==> config.mk <==
export PLATFORM = asap7
export DESIGN_NAME = fifo_write_packer
export DESIGN_NICKNAME = d
export VERILOG_FILES = /design/src/rtl/fifo_write_packer.sv
export SDC_FILE = /design/constraint.sdc
export NUM_CORES = 1
export LEC_CHECK = 0
export ABC_AREA = 1
export BUFFER_PORTS_ARGS = -buffer_cell BUFx2_ASAP7_75t_R
export CAP_MARGIN = 20
export CORE_MARGIN = 1
export CORE_UTILIZATION = 55
export CORNER = BC
export DETAILED_ROUTE_END_ITERATION = 7
export PLACE_DENSITY = 0.88
export SLEW_MARGIN = 40
export SYNTH_ARGS = -nofsm -noshare
export SYNTH_HDL_FRONTEND = slang
export SYNTH_SLANG_ARGS = --single-unit
export TNS_END_PERCENT = 100
==> constraint.sdc <==
# times in ps, capacitances in fF
create_clock -name wclk -period 270 [get_ports wclk]
set_input_delay 13.5 -clock wclk [delete_from_list [all_inputs] [get_ports wclk]]
set_output_delay 13.5 -clock wclk [all_outputs]
set_load 2 [all_outputs]
==> src/rtl/fifo_write_packer.sv <==
// fifo_write_packer: pairs host bytes into 16-bit words and drives the FIFO write port, write pointer and full flag.
module fifo_write_packer #(
    parameter int ADDRSIZE = 8,
    parameter int DATASIZE = 16
) (
    input  logic                wclk,
    input  logic                wrst,
    input  logic                byte_valid,
    input  logic [7:0]          byte_data,
    output logic                byte_ready,
    input  logic                flush,
    input  logic [ADDRSIZE:0]   wq2_rptr,
    output logic                winc,
    output logic                wfull,
    output logic [ADDRSIZE-1:0] waddr,
    output logic [DATASIZE-1:0] wdata,
    output logic [ADDRSIZE:0]   wptr
);
    typedef enum logic [1:0] {EMPTY, HALF, PUSH} state_t;
    state_t state, state_nxt;
    logic [7:0] lo_byte, lo_nxt;
    logic [DATASIZE-1:0] wdata_nxt;
    logic [ADDRSIZE:0] wbin, wbinnext, wgraynext;
    logic acc;
    assign byte_ready = (state != PUSH) || !wfull;
    assign winc = (state == PUSH) && !wfull;
    assign acc = byte_valid && byte_ready;
    assign waddr = wbin[ADDRSIZE-1:0];
    assign wbinnext = wbin + {{ADDRSIZE{1'b0}}, winc};
    assign wgraynext = (wbinnext >> 1) ^ wbinnext;
    always_comb begin
        state_nxt = state;
        lo_nxt = lo_byte;
        wdata_nxt = wdata;
        case (state)
            EMPTY: if (acc) begin
                lo_nxt = byte_data;
                state_nxt = HALF;
            end
            HALF: if (acc || flush) begin
                wdata_nxt = {acc ? byte_data : 8'h00, lo_byte};
                state_nxt = PUSH;
            end
            PUSH: if (winc) begin
                lo_nxt = acc ? byte_data : lo_byte;
                state_nxt = acc ? HALF : EMPTY;
            end
            default: state_nxt = EMPTY;
        endcase
    end
    always_ff @(posedge wclk) begin
        if (wrst) begin
            state <= EMPTY;
            lo_byte <= '0;
            wdata <= '0;
            wbin <= '0;
            wptr <= '0;
            wfull <= 1'b0;
        end else begin
            state <= state_nxt;
            lo_byte <= lo_nxt;
            wdata <= wdata_nxt;
            wbin <= wbinnext;
            wptr <= wgraynext;
            wfull <= wgraynext == {~wq2_rptr[ADDRSIZE:ADDRSIZE-1], wq2_rptr[ADDRSIZE-2:0]};
        end
    end
endmodule
; ---- Word level (Yosys, flattened, before mapping)
; Index checks and enable logic that the tools add are counted.
[classes]
add_sub_neg = 1
multipliers = 0
div = 0
n_lt_le_gt_ge = 0
n_eq_ne = 7
n_shift = 0
mux = 9
n_bitwise = 2
reduce_logical = 10
[op_table]
columns = op, n
row1 = two-way mux 8 bit, 3
row2 = case mux 8 bit (2 select lines), 1
row3 = adder 9 x 1 -> 9 bit, 1
row4 = equality test 9 bit, 1
row5 = XOR 8 x 9 -> 9 bit, 1
row6 = "inequality test 2 bit, second input constant", 4
row7 = two-way mux 2 bit, 3
row8 = case mux 2 bit (3 select lines), 1
row9 = AND reduction 2 bit, 2
row10 = AND reduction 3 bit, 1
row11 = "equality test 2 x 1 -> 1 bit, second input constant", 1
row12 = "equality test 2 bit, second input constant", 1
row13 = logical AND 1 bit, 2
row14 = logical NOT 2 bit, 1
row15 = logical OR 1 bit, 2
row16 = NOT 2 bit, 1
row17 = nonzero test 2 bit, 1
row18 = logical NOT 1 bit, 1
row19 = two-way mux 1 bit, 1
[word_totals]
register_bits = 45
latch_bits = 0
mem_bits_rw = 0
romBits = 0
in_bits = 21
output_inout_bits = 36
word_cells = 35
mem_count = 0

; ---- Logic depth before layout (Yosys ltp)
; Gate-level depths: netlist of the first run.
[logic_depth]
word_depth = 6
ltp_mapped = 11
depth_no_buf = 11

; ---- Least setup slack after synthesis of the first run
; OpenSTA, ideal clock, no wires.
[synth_path]
path_kind = register -> register
from = register state[0]
to = register wfull
setup_ps = 15.1
t_arrival_ps = 194.4
required_ps = 254.9
path_slack_ps = 60.5
path_stages_with_launch = 10
n_path_buf = 0
period_less_slack_ps = 209.5
path_cell_list = DFFHQNx1 NAND3x2 NOR3x2 NAND3x1 NOR2x1 OAI21x1 NAND2x1 NOR2x1 NAND2x2 NOR2x2
[synth_between]
elab_chain_cells = 5
[synth_rtl]
columns = element, line
row1 = start: declaration, 20  ; state_t state, state_nxt;
row2 = start signal: assignment, 60  ; state <= state_nxt;
row3 = equality test 2 bit, 26  ; assign winc = (state == PUSH) && !wfull;
row4 = logical AND 1 bit, 26
row5 = adder 9 x 1 -> 9 bit, 29  ; assign wbinnext = wbin + {{ADDRSIZE{1'b0}}, winc};
row6 = XOR 8 x 9 -> 9 bit, 30  ; assign wgraynext = (wbinnext >> 1) ^ wbinnext;
row7 = equality test 9 bit, 65  ; wfull <= wgraynext == {~wq2_rptr[ADDRSIZE:ADDRSIZE-1], wq2_rptr[ADDRSIZE-2:0]};
row8 = end signal: assignment, 65
row9 = end: declaration, 14  ; output logic wfull,
; No other way between the ends.
; A chain may end at the register's enable or synchronous reset.

; ---- Worst setup path in the final report of the first run
; Ends and elaborated chain as after synthesis.

==> results of run 1 <==
==> report_power, final <==
part | internal [mW] | total (mW) | leakage, nW | switching [mW]
sequential | 0.257 | 0.264 | 7.20 | 0.00676
clock | 0.0346 | 0.127 | 0.429 | 0.0924
combinational | 0.0341 | 0.0710 | 17.2 | 0.0369
==> area by class of cell <==
| cell class | count | area, µm² |
|---|---|---|
| fill | 308 | 20.6 |
| multi-input combinational | 161 | 17.7 |
| sequential | 44 | 12.8 |
| timing repair buffer | 75 | 5.50 |
| inverter | 60 | 2.78 |
| tap | 58 | 1.69 |
| clock buffer | 5 | 0.365 |
| clock inverter | 3 | 0.277 |
==> logic make-up (layout without fill, tap and decap cells) <==
kind of cell	after synthesis	count (layout)	share of synthesized area
flops	44	44	0.371
xor+xnor	3	3	0.0152
simple gates	85	85	0.259
compound gates	73	73	0.236
buf+inv	73	143	0.118
==> worst register-to-register path: stages (launching register included) <==
cell and delay (ps):
DFFHQNx1 60, NAND3x2 39, NOR3x2 29, NAND3x1 27
NOR2x1 16, OAI21x1 12, NAND2x1 8, NOR2x1 12
NAND2x2 9, NOR2x2 7
==> metal layers <==
metal	up-vias	routed length, µm	global-route usage
M1	1012	-	-
M2	1243	207	0.156
M3	132	304	0.164
M4	42	60	0.0331
M5	0	32	0.0306
M6	0	0	0
M7	-	0	0
==> cell usage in the layout (no fill, tap or decap), drive strengths merged <==
cell / n
BUF: 80
INV: 63
DFFHQN: 44
NAND2: 27
AOI21: 23
NOR2: 23
OA21: 16
AND3: 13
OAI21: 13
AND2: 11
AO32: 8
NAND3: 8
OA211: 6
AO21: 6
XOR2: 3
NOR3: 2
OR4: 1
AOI211: 1
==> registers in the layout (all words and copies together), names as in the netlist <==
name	cells
lo_byte	8
state	2
wbin	8
wdata	16
wfull	1
wptr	9
==> worst max path at each step <==
stage	start	end	slack, ps	depth (start not counted)
2_1_floorplan	state[0]$_SDFFE_PP0P_	wfull$_SDFF_PP0_	61	9
3_3_place_gp	state[0]$_SDFFE_PP0P_	wfull$_SDFF_PP0_	50	9
3_5_place_dp	state[0]$_SDFFE_PP0P_	wfull$_SDFF_PP0_	44	10
4_1_cts	state[0]$_SDFFE_PP0P_	wfull$_SDFF_PP0_	45	9
5_1_grt	state[0]$_SDFFE_PP0P_	wfull$_SDFF_PP0_	35	10
6_report	state[0]$_SDFFE_PP0P_	wfull$_SDFF_PP0_	43	9
==> results.md, run 1 <==
* Mapped Cells at 278
* Root buffer cell: BUFx2
* Worst hold slack at 3.43 ps
* Share of cells above drive strength 1 at 0.385
* Crit-path cells: NAND3x2, NOR3x2, NAND3x1, NOR2x1, OAI21x1, NAND2x1, NOR2x1, NAND2x2, NOR2x2
* R2R Path Start: state[0]$_SDFFE_PP0P_
* Die footprint at 98.6 µm²
* Largest net degree at the start of global routing at 26
* Count of different cell masters after synthesis at 28
* Final Critical Period at 227 ps
* Clock-pin slew on the worst setup and hold paths at 34 ps
* Ant diodes at 0
* Top post-synthesis cells by area: DFFHQNx1 37%, AOI21x1 7.8%, INVx1 6.7%
* Min-delay src: byte_data[6]
* Num ports at 57
* CP max FO at 7
* Initial core utilization at 0.560
* Power Total at 0.462 mW
* Cell taking the most area after synthesis: DFFHQNx1
* Clock buffer depth at 2
* WHS Path Cells at 3
* Max-slew violation total from the final report at 0
* TNS Setup at 0 ps
* RSZ-0062 raised after global routing: no
* Register area share after synthesis at 0.371
* CTS tree: done
* Global-route wire length before repair at between 1 and 1.5 mm
* TritonCTS Buffers at 5
* Final Cycle Share at 0.840
* Top cell type's share of synthesized area at 0.371
* Slowest cell on crit path: DFFHQNx1
* DP Area at 39.2 µm²
* Actual slew at the worst max-slew pin at approximately 87 ps
* Post-detail-place hpwl at 472 µm
* FF+latch count, synth at 44
* DRT Wirelength at between 600 and 700 µm
* GR Overflow Total at 0
* Critical path's top delay family: simple AND/OR/NAND/NOR gates
* Cell repeated most along the worst path: NOR2x1
* Fmax at 4410 MHz
* Post-CTS Setup Bufs at 0
* Cell Rows at 29
* DR WL/cell at 1.49 µm
* PortBufs at 56
* FF-to-FF setup slack at 43 ps
* Hold Vio Cnt, Final at 0
* LEAKAGE at 24.8 nW
* Worst setup margin at roughly 43 ps
* Design area at 41.1 µm²
* WP data required at between 300 and 400 ps
* Mapped Area at 34.6 µm²
* Hold_buf cts at 16
* Worst-Skew Late Latency at approximately 42 ps
* PostCTS Resize Cnt at 0
* Commonest cells in the netlist: 53 x INVx1, 44 x DFFHQNx1, 24 x NAND2x1
* DRT iter0 DRCs at 42
* Cell Count, Final, Fillers Out at about 400
* CTS Sinks at 44
* Die H at 9.93 µm
* Hold Crit Class: in -> reg
* Vias in the first global route at 2397
* Reg2Reg Depth at 9
* Slew HR at 0.730
* Layout area overhead at 18.8%
* PD cells at 11200 mW/mm²
* Final ANT Viol Nets at 0
* Via Count at roughly 2400
* Peak VDD IR at 4740 µV
* R2r endpoint: wfull$_SDFF_PP0_
* Worst Hold End: lo_byte[6]$_SDFFE_PP0P_
* Placed cells at 381
* CORE AREA at 61.7 µm²
* DRC at 0
* Post-Syn Nets at 299
* Synth async-reset ratio at 0
* Max incr delay on CP at around 60 ps
* Setup Skew at 4.35 ps
* Crit path launch type: flop
* Max_cap viols at 0
* Critical path arrival at 260 ps
* Final setup viols at 0
* H-tree Lvls at 2
* Crit. End Element: flop
* NumNets Final at 368
* Pre-CTS setup slack at 44.1 ps
* Most frequent cell after synthesis: INVx1
* Vias per cell at 5.98
* GPL Wtd Cong at 0.530
* Die width at 9.93 µm
* Detailed-router iteration count before antenna repair at 4
* Final Util at 0.666
* Top FF cell, synth: DFFHQNx1
* Outcome: completed
* Avg Inst Size Synth at 0.124 µm²
* Syn. warnings at 1
* WS Path Type: reg -> reg
* Tot GR Track Use at 0.0789
* WP buf/inv at 0
Note: power is estimated with default switching activity, not from simulation.
==> run 2, diff against run 1 <==
--- a/config.mk
+++ b/config.mk
@@ -9,10 +9,10 @@
 export BUFFER_PORTS_ARGS = -buffer_cell BUFx2_ASAP7_75t_R
 export CAP_MARGIN = 20
 export CORE_MARGIN = 1
-export CORE_UTILIZATION = 55
+export CORE_UTILIZATION = 50
 export CORNER = BC
 export DETAILED_ROUTE_END_ITERATION = 7
-export PLACE_DENSITY = 0.88
+export PLACE_DENSITY = 0.85
 export SLEW_MARGIN = 40
 export SYNTH_ARGS = -nofsm -noshare
 export SYNTH_HDL_FRONTEND = slang
==> constraint.sdc (replaced) <==
# times in ps, capacitances in fF
create_clock -name wclk -period 200 [get_ports wclk]
set_input_delay 10 -clock wclk [delete_from_list [all_inputs] [get_ports wclk]]
set_output_delay 10 -clock wclk [all_outputs]
set_load 2 [all_outputs]
==> run 2 against run 1 <==
  * The run now ends with negative hold slack, negative setup slack unresolved
  * Global-route usage about the same
  * Sequential cell count unchanged
  * Total power increased by 38%
  * Final area increased by 8.7%
  * Cell count increased by 9.6%
  * Clock skew increased by 0.28 ps
  * Combinational power increased by 55%
  * Clock power increased by 35%
  * Sequential power increased by 34%
  * Critical path depth increased by 4
  * Fmax increased by 10%
  * Die area increased by 7.9%
  * Largest power group unchanged
  * Highest routed layer unchanged
==> results.md, run 2 (synthesized netlist as in run 1, its figures left out) <==
* PortBufs at 56 (unchanged)
* Clock buffer depth at 2 (unchanged)
* GPL Wtd Cong at 0.538 (was 0.530)
* Critical path's top delay family: simple AND/OR/NAND/NOR gates (unchanged)
* Global-route wire length before repair at 1.12 mm (was 1.02 mm)
* Ant diodes at 0 (unchanged)
* Largest net degree at the start of global routing at 33 (was 26)
* Max reg flops at 16 (unchanged)
* WHS Path Cells at 6 (was 3)
* WL M4 at 64 µm (was 60 µm)
* Min-delay src: wq2_rptr[5] (was byte_data[6])
* Worst hold slack at -0.944 ps (was 3.43 ps)
* Clock-pin slew on the worst setup and hold paths at 35 ps (was 34 ps)
* Max_cap viols at 0 (unchanged)
* Detailed-router iteration count before antenna repair at 4 (unchanged)
* WP data required at 235 ps (was 304 ps)
* NumNets Final at 405 (was 368)
* Share of cells above drive strength 1 at 0.455 (was 0.385)
* Setup Skew at 4.63 ps (was 4.35 ps)
* Actual slew at the worst max-slew pin at 63.0 ps (was 86.5 ps)
* CTS Sinks at 44 (unchanged)
* Max-slew violation total from the final report at 0 (unchanged)
* Crit. End Element: flop (unchanged)
* Worst-Skew Late Latency at 43 ps (was 42 ps)
* Die footprint at 106 µm² (was 98.6 µm²)
* Worst setup margin at -5.75 ps (was 43.2 ps)
* Final Cycle Share at 1.03 (was 0.840)
* Die width at 10.3 µm (was 9.93 µm)
* TritonCTS Buffers at 5 (unchanged)
* Largest regs: wdata (16), wptr (9) (unchanged)
* Fmax at 4860 MHz (was 4410 MHz)
* Num ports at 57 (unchanged)
* Initial core utilization at 0.517 (was 0.560)
* Tot GR Track Use at 0.0789 (about the same)
* Max incr delay on CP at 52 ps (was 60 ps)
* R2R Path Start: state[0]$_SDFFE_PP0P_ (unchanged)
* Peak VDD IR at 3980 µV (was 4740 µV)
* CTS tree: done (unchanged)
* Design area at 44.7 µm² (was 41.1 µm²)
* M2 Routed Length at 235 µm (was 207 µm)
* Final Util at 0.668 (was 0.666)
* DRT iter0 DRCs at 49 (was 42)
* Layout area overhead at 29.2% (was 18.8%)
* Cell repeated most along the worst path: NOR2x1 (unchanged)
* Die H at 10.3 µm (was 9.93 µm)
* Reg2Reg Depth at 13 (was 9)
* Root buffer cell: BUFx2 (unchanged)
* WP buf/inv at 3 (was 0)
* Cell Rows at 30 (was 29)
* Slowest cell on crit path: DFFHQNx2 (was DFFHQNx1)
* WS Path Type: reg -> reg (unchanged)
* Worst Hold End: wfull$_SDFF_PP0_ (was lo_byte[6]$_SDFFE_PP0P_)
* Vias in the first global route at 2516 (was 2397)
* FILL cells at 337 (was 308)
* Commonest cells after routing, fill and taps aside: 85 x BUFx2, 53 x INVx1, 43 x DFFHQNx1, 29 x BUFx3, 24 x NAND2x1 (was 78 x BUFx2, 53 x INVx1, 44 x DFFHQNx1, 24 x NAND2x1, 23 x AOI21x1)
* Critical path arrival at 241 ps (was 260 ps)
* CP max FO at 3 (was 7)
* DR WL/cell at 1.50 µm (was 1.49 µm)
* H-tree Lvls at 2 (unchanged)
* Failing checks: negative hold slack, negative setup slack
* Final ANT Viol Nets at 0 (unchanged)
* Final Critical Period at 206 ps (was 227 ps)
* Hold Crit Class: in -> reg (unchanged)
* Post-detail-place hpwl at 492 µm (was 472 µm)
* CORE AREA at 66.9 µm² (was 61.7 µm²)
* Placed cells at 405 (was 381)
* Most common cell after layout, fill and taps aside: BUFx2 (unchanged)
* DP Area at 41.3 µm² (was 39.2 µm²)
* Crit-path cells: BUFx3, INVx2, NOR2x1, NAND3x1, BUFx3, NAND3x2, AOI21x1, NOR2x1, NOR2x1, NAND2x1, NOR2x1, NAND2x2, NOR2x2 (was NAND3x2, NOR3x2, NAND3x1, NOR2x1, OAI21x1, NAND2x1, NOR2x1, NAND2x2, NOR2x2)
* Largest register by flop count: wdata (unchanged)
* Crit path launch type: flop (unchanged)
* Pre-CTS setup slack at -4.28 ps (was 44.1 ps)
* Routed wl M3 at 338 µm (was 304 µm)
* FF-to-FF setup slack at -6 ps (was 43 ps)
* Outcome: complete, but fails checks (was completed)
* R2r endpoint: wfull$_SDFF_PP0_ (unchanged)
* DRC at 0 (unchanged)
* PD cells at 14200 mW/mm² (was 11200 mW/mm²)
* Final setup viols at 1 (was 0)
* DRT Wirelength at 669 µm (was 605 µm)
* Vias per cell at 5.85 (was 5.98)
* LEAKAGE at 29.3 nW (was 24.8 nW)
* Slew HR at 0.803 (was 0.730)
* RSZ-0062 raised after global routing: yes (was no)
* Cell Count, Final, Fillers Out at 445 (was 406)
* GR Overflow Total at 0 (unchanged)
* Hold Vio Cnt, Final at 1 (was 0)
* Via Count at 2602 (was 2429)
[run 2: power breakdown]
| part | internal [mW] | total [mW] | switching, mW |
|---|---|---|---|
| Clock | 0.0468 | 0.172 | 0.125 |
| Combinational | 0.0548 | 0.110 | 0.0552 |
| Sequential | 0.347 | 0.354 | 0.00736 |
| Total | 0.448 | 0.636 | 0.187 |
[run 2: metrics by stage]
step | hold slack [ps] | total power [mW] | TNS (ps)
after CTS | 0.268 | 0.634 | -3.52
final | -0.944 | 0.636 | -5.75
after global placement | 28.5 | 0.462 | 0
after global routing | 0.111 | 0.650 | -11.5
after detailed placement | 28.6 | 0.463 | -4.28
after floorplan | 15.6 | 0.436 | -3.00
[run 2: layer usage]
layer | GRT usage | vias up | part of all wire
M6 | 0 | 0 | 0
M7 | 0 | - | 0
M1 | - | 1084 | -
M4 | 0.0284 | 45 | 0.096
M2 | 0.163 | 1322 | 0.35
M3 | 0.162 | 151 | 0.51
M5 | 0.0284 | 0 | 0.046
[run 2: how the worst max path moves through the flow]
| stage | start | to | cells past startpoint |
|---|---|---|---|
| after floorplan | state[1]$_SDFFE_PP0P_ | wfull$_SDFF_PP0_ | 10 |
| after CTS | state[1]$_SDFFE_PP0P_ | wfull$_SDFF_PP0_ | 10 |
| after detailed placement | state[1]$_SDFFE_PP0P_ | wfull$_SDFF_PP0_ | 11 |
| after global placement | state[1]$_SDFFE_PP0P_ | wfull$_SDFF_PP0_ | 10 |
| final | state[0]$_SDFFE_PP0P_ | wfull$_SDFF_PP0_ | 13 |
| after global routing | state[0]$_SDFFE_PP0P_ | wfull$_SDFF_PP0_ | 13 |
[run 2: final cells by class]
cell class	count	area (µm²)	area share
timing repair buffer	111	8.66	0.194
clock buffer	5	0.365	0.00816
sequential	44	12.8	0.288
clock inverter	3	0.277	0.00620
inverter	60	2.80	0.0627
tap	60	1.75	0.0392
multi-input combinational	161	17.9	0.401
timing repair inverter	1	0.0437	0.000979
[run 2: repair_timing]
item                                    4_1_cts  5_1_grt
endpoints found under the hold margin        24        2
hold buffers                                 23        1
setup buffers                                 5        2
endpoints found under the setup margin        1        6
resized for setup                             1        3
cloned                                        0        1
pin swaps                                     5        7
[run 2: worst register-to-register path, stage by stage (launching register included)]
cell and delay (ps):
DFFHQNx2 52, BUFx3 19, INVx2 6, NOR2x1 8
NAND3x1 19, BUFx3 21, NAND3x2 9, AOI21x1 10
NOR2x1 11, NOR2x1 9, NAND2x1 9, NOR2x1 12
NAND2x2 8, NOR2x2 7
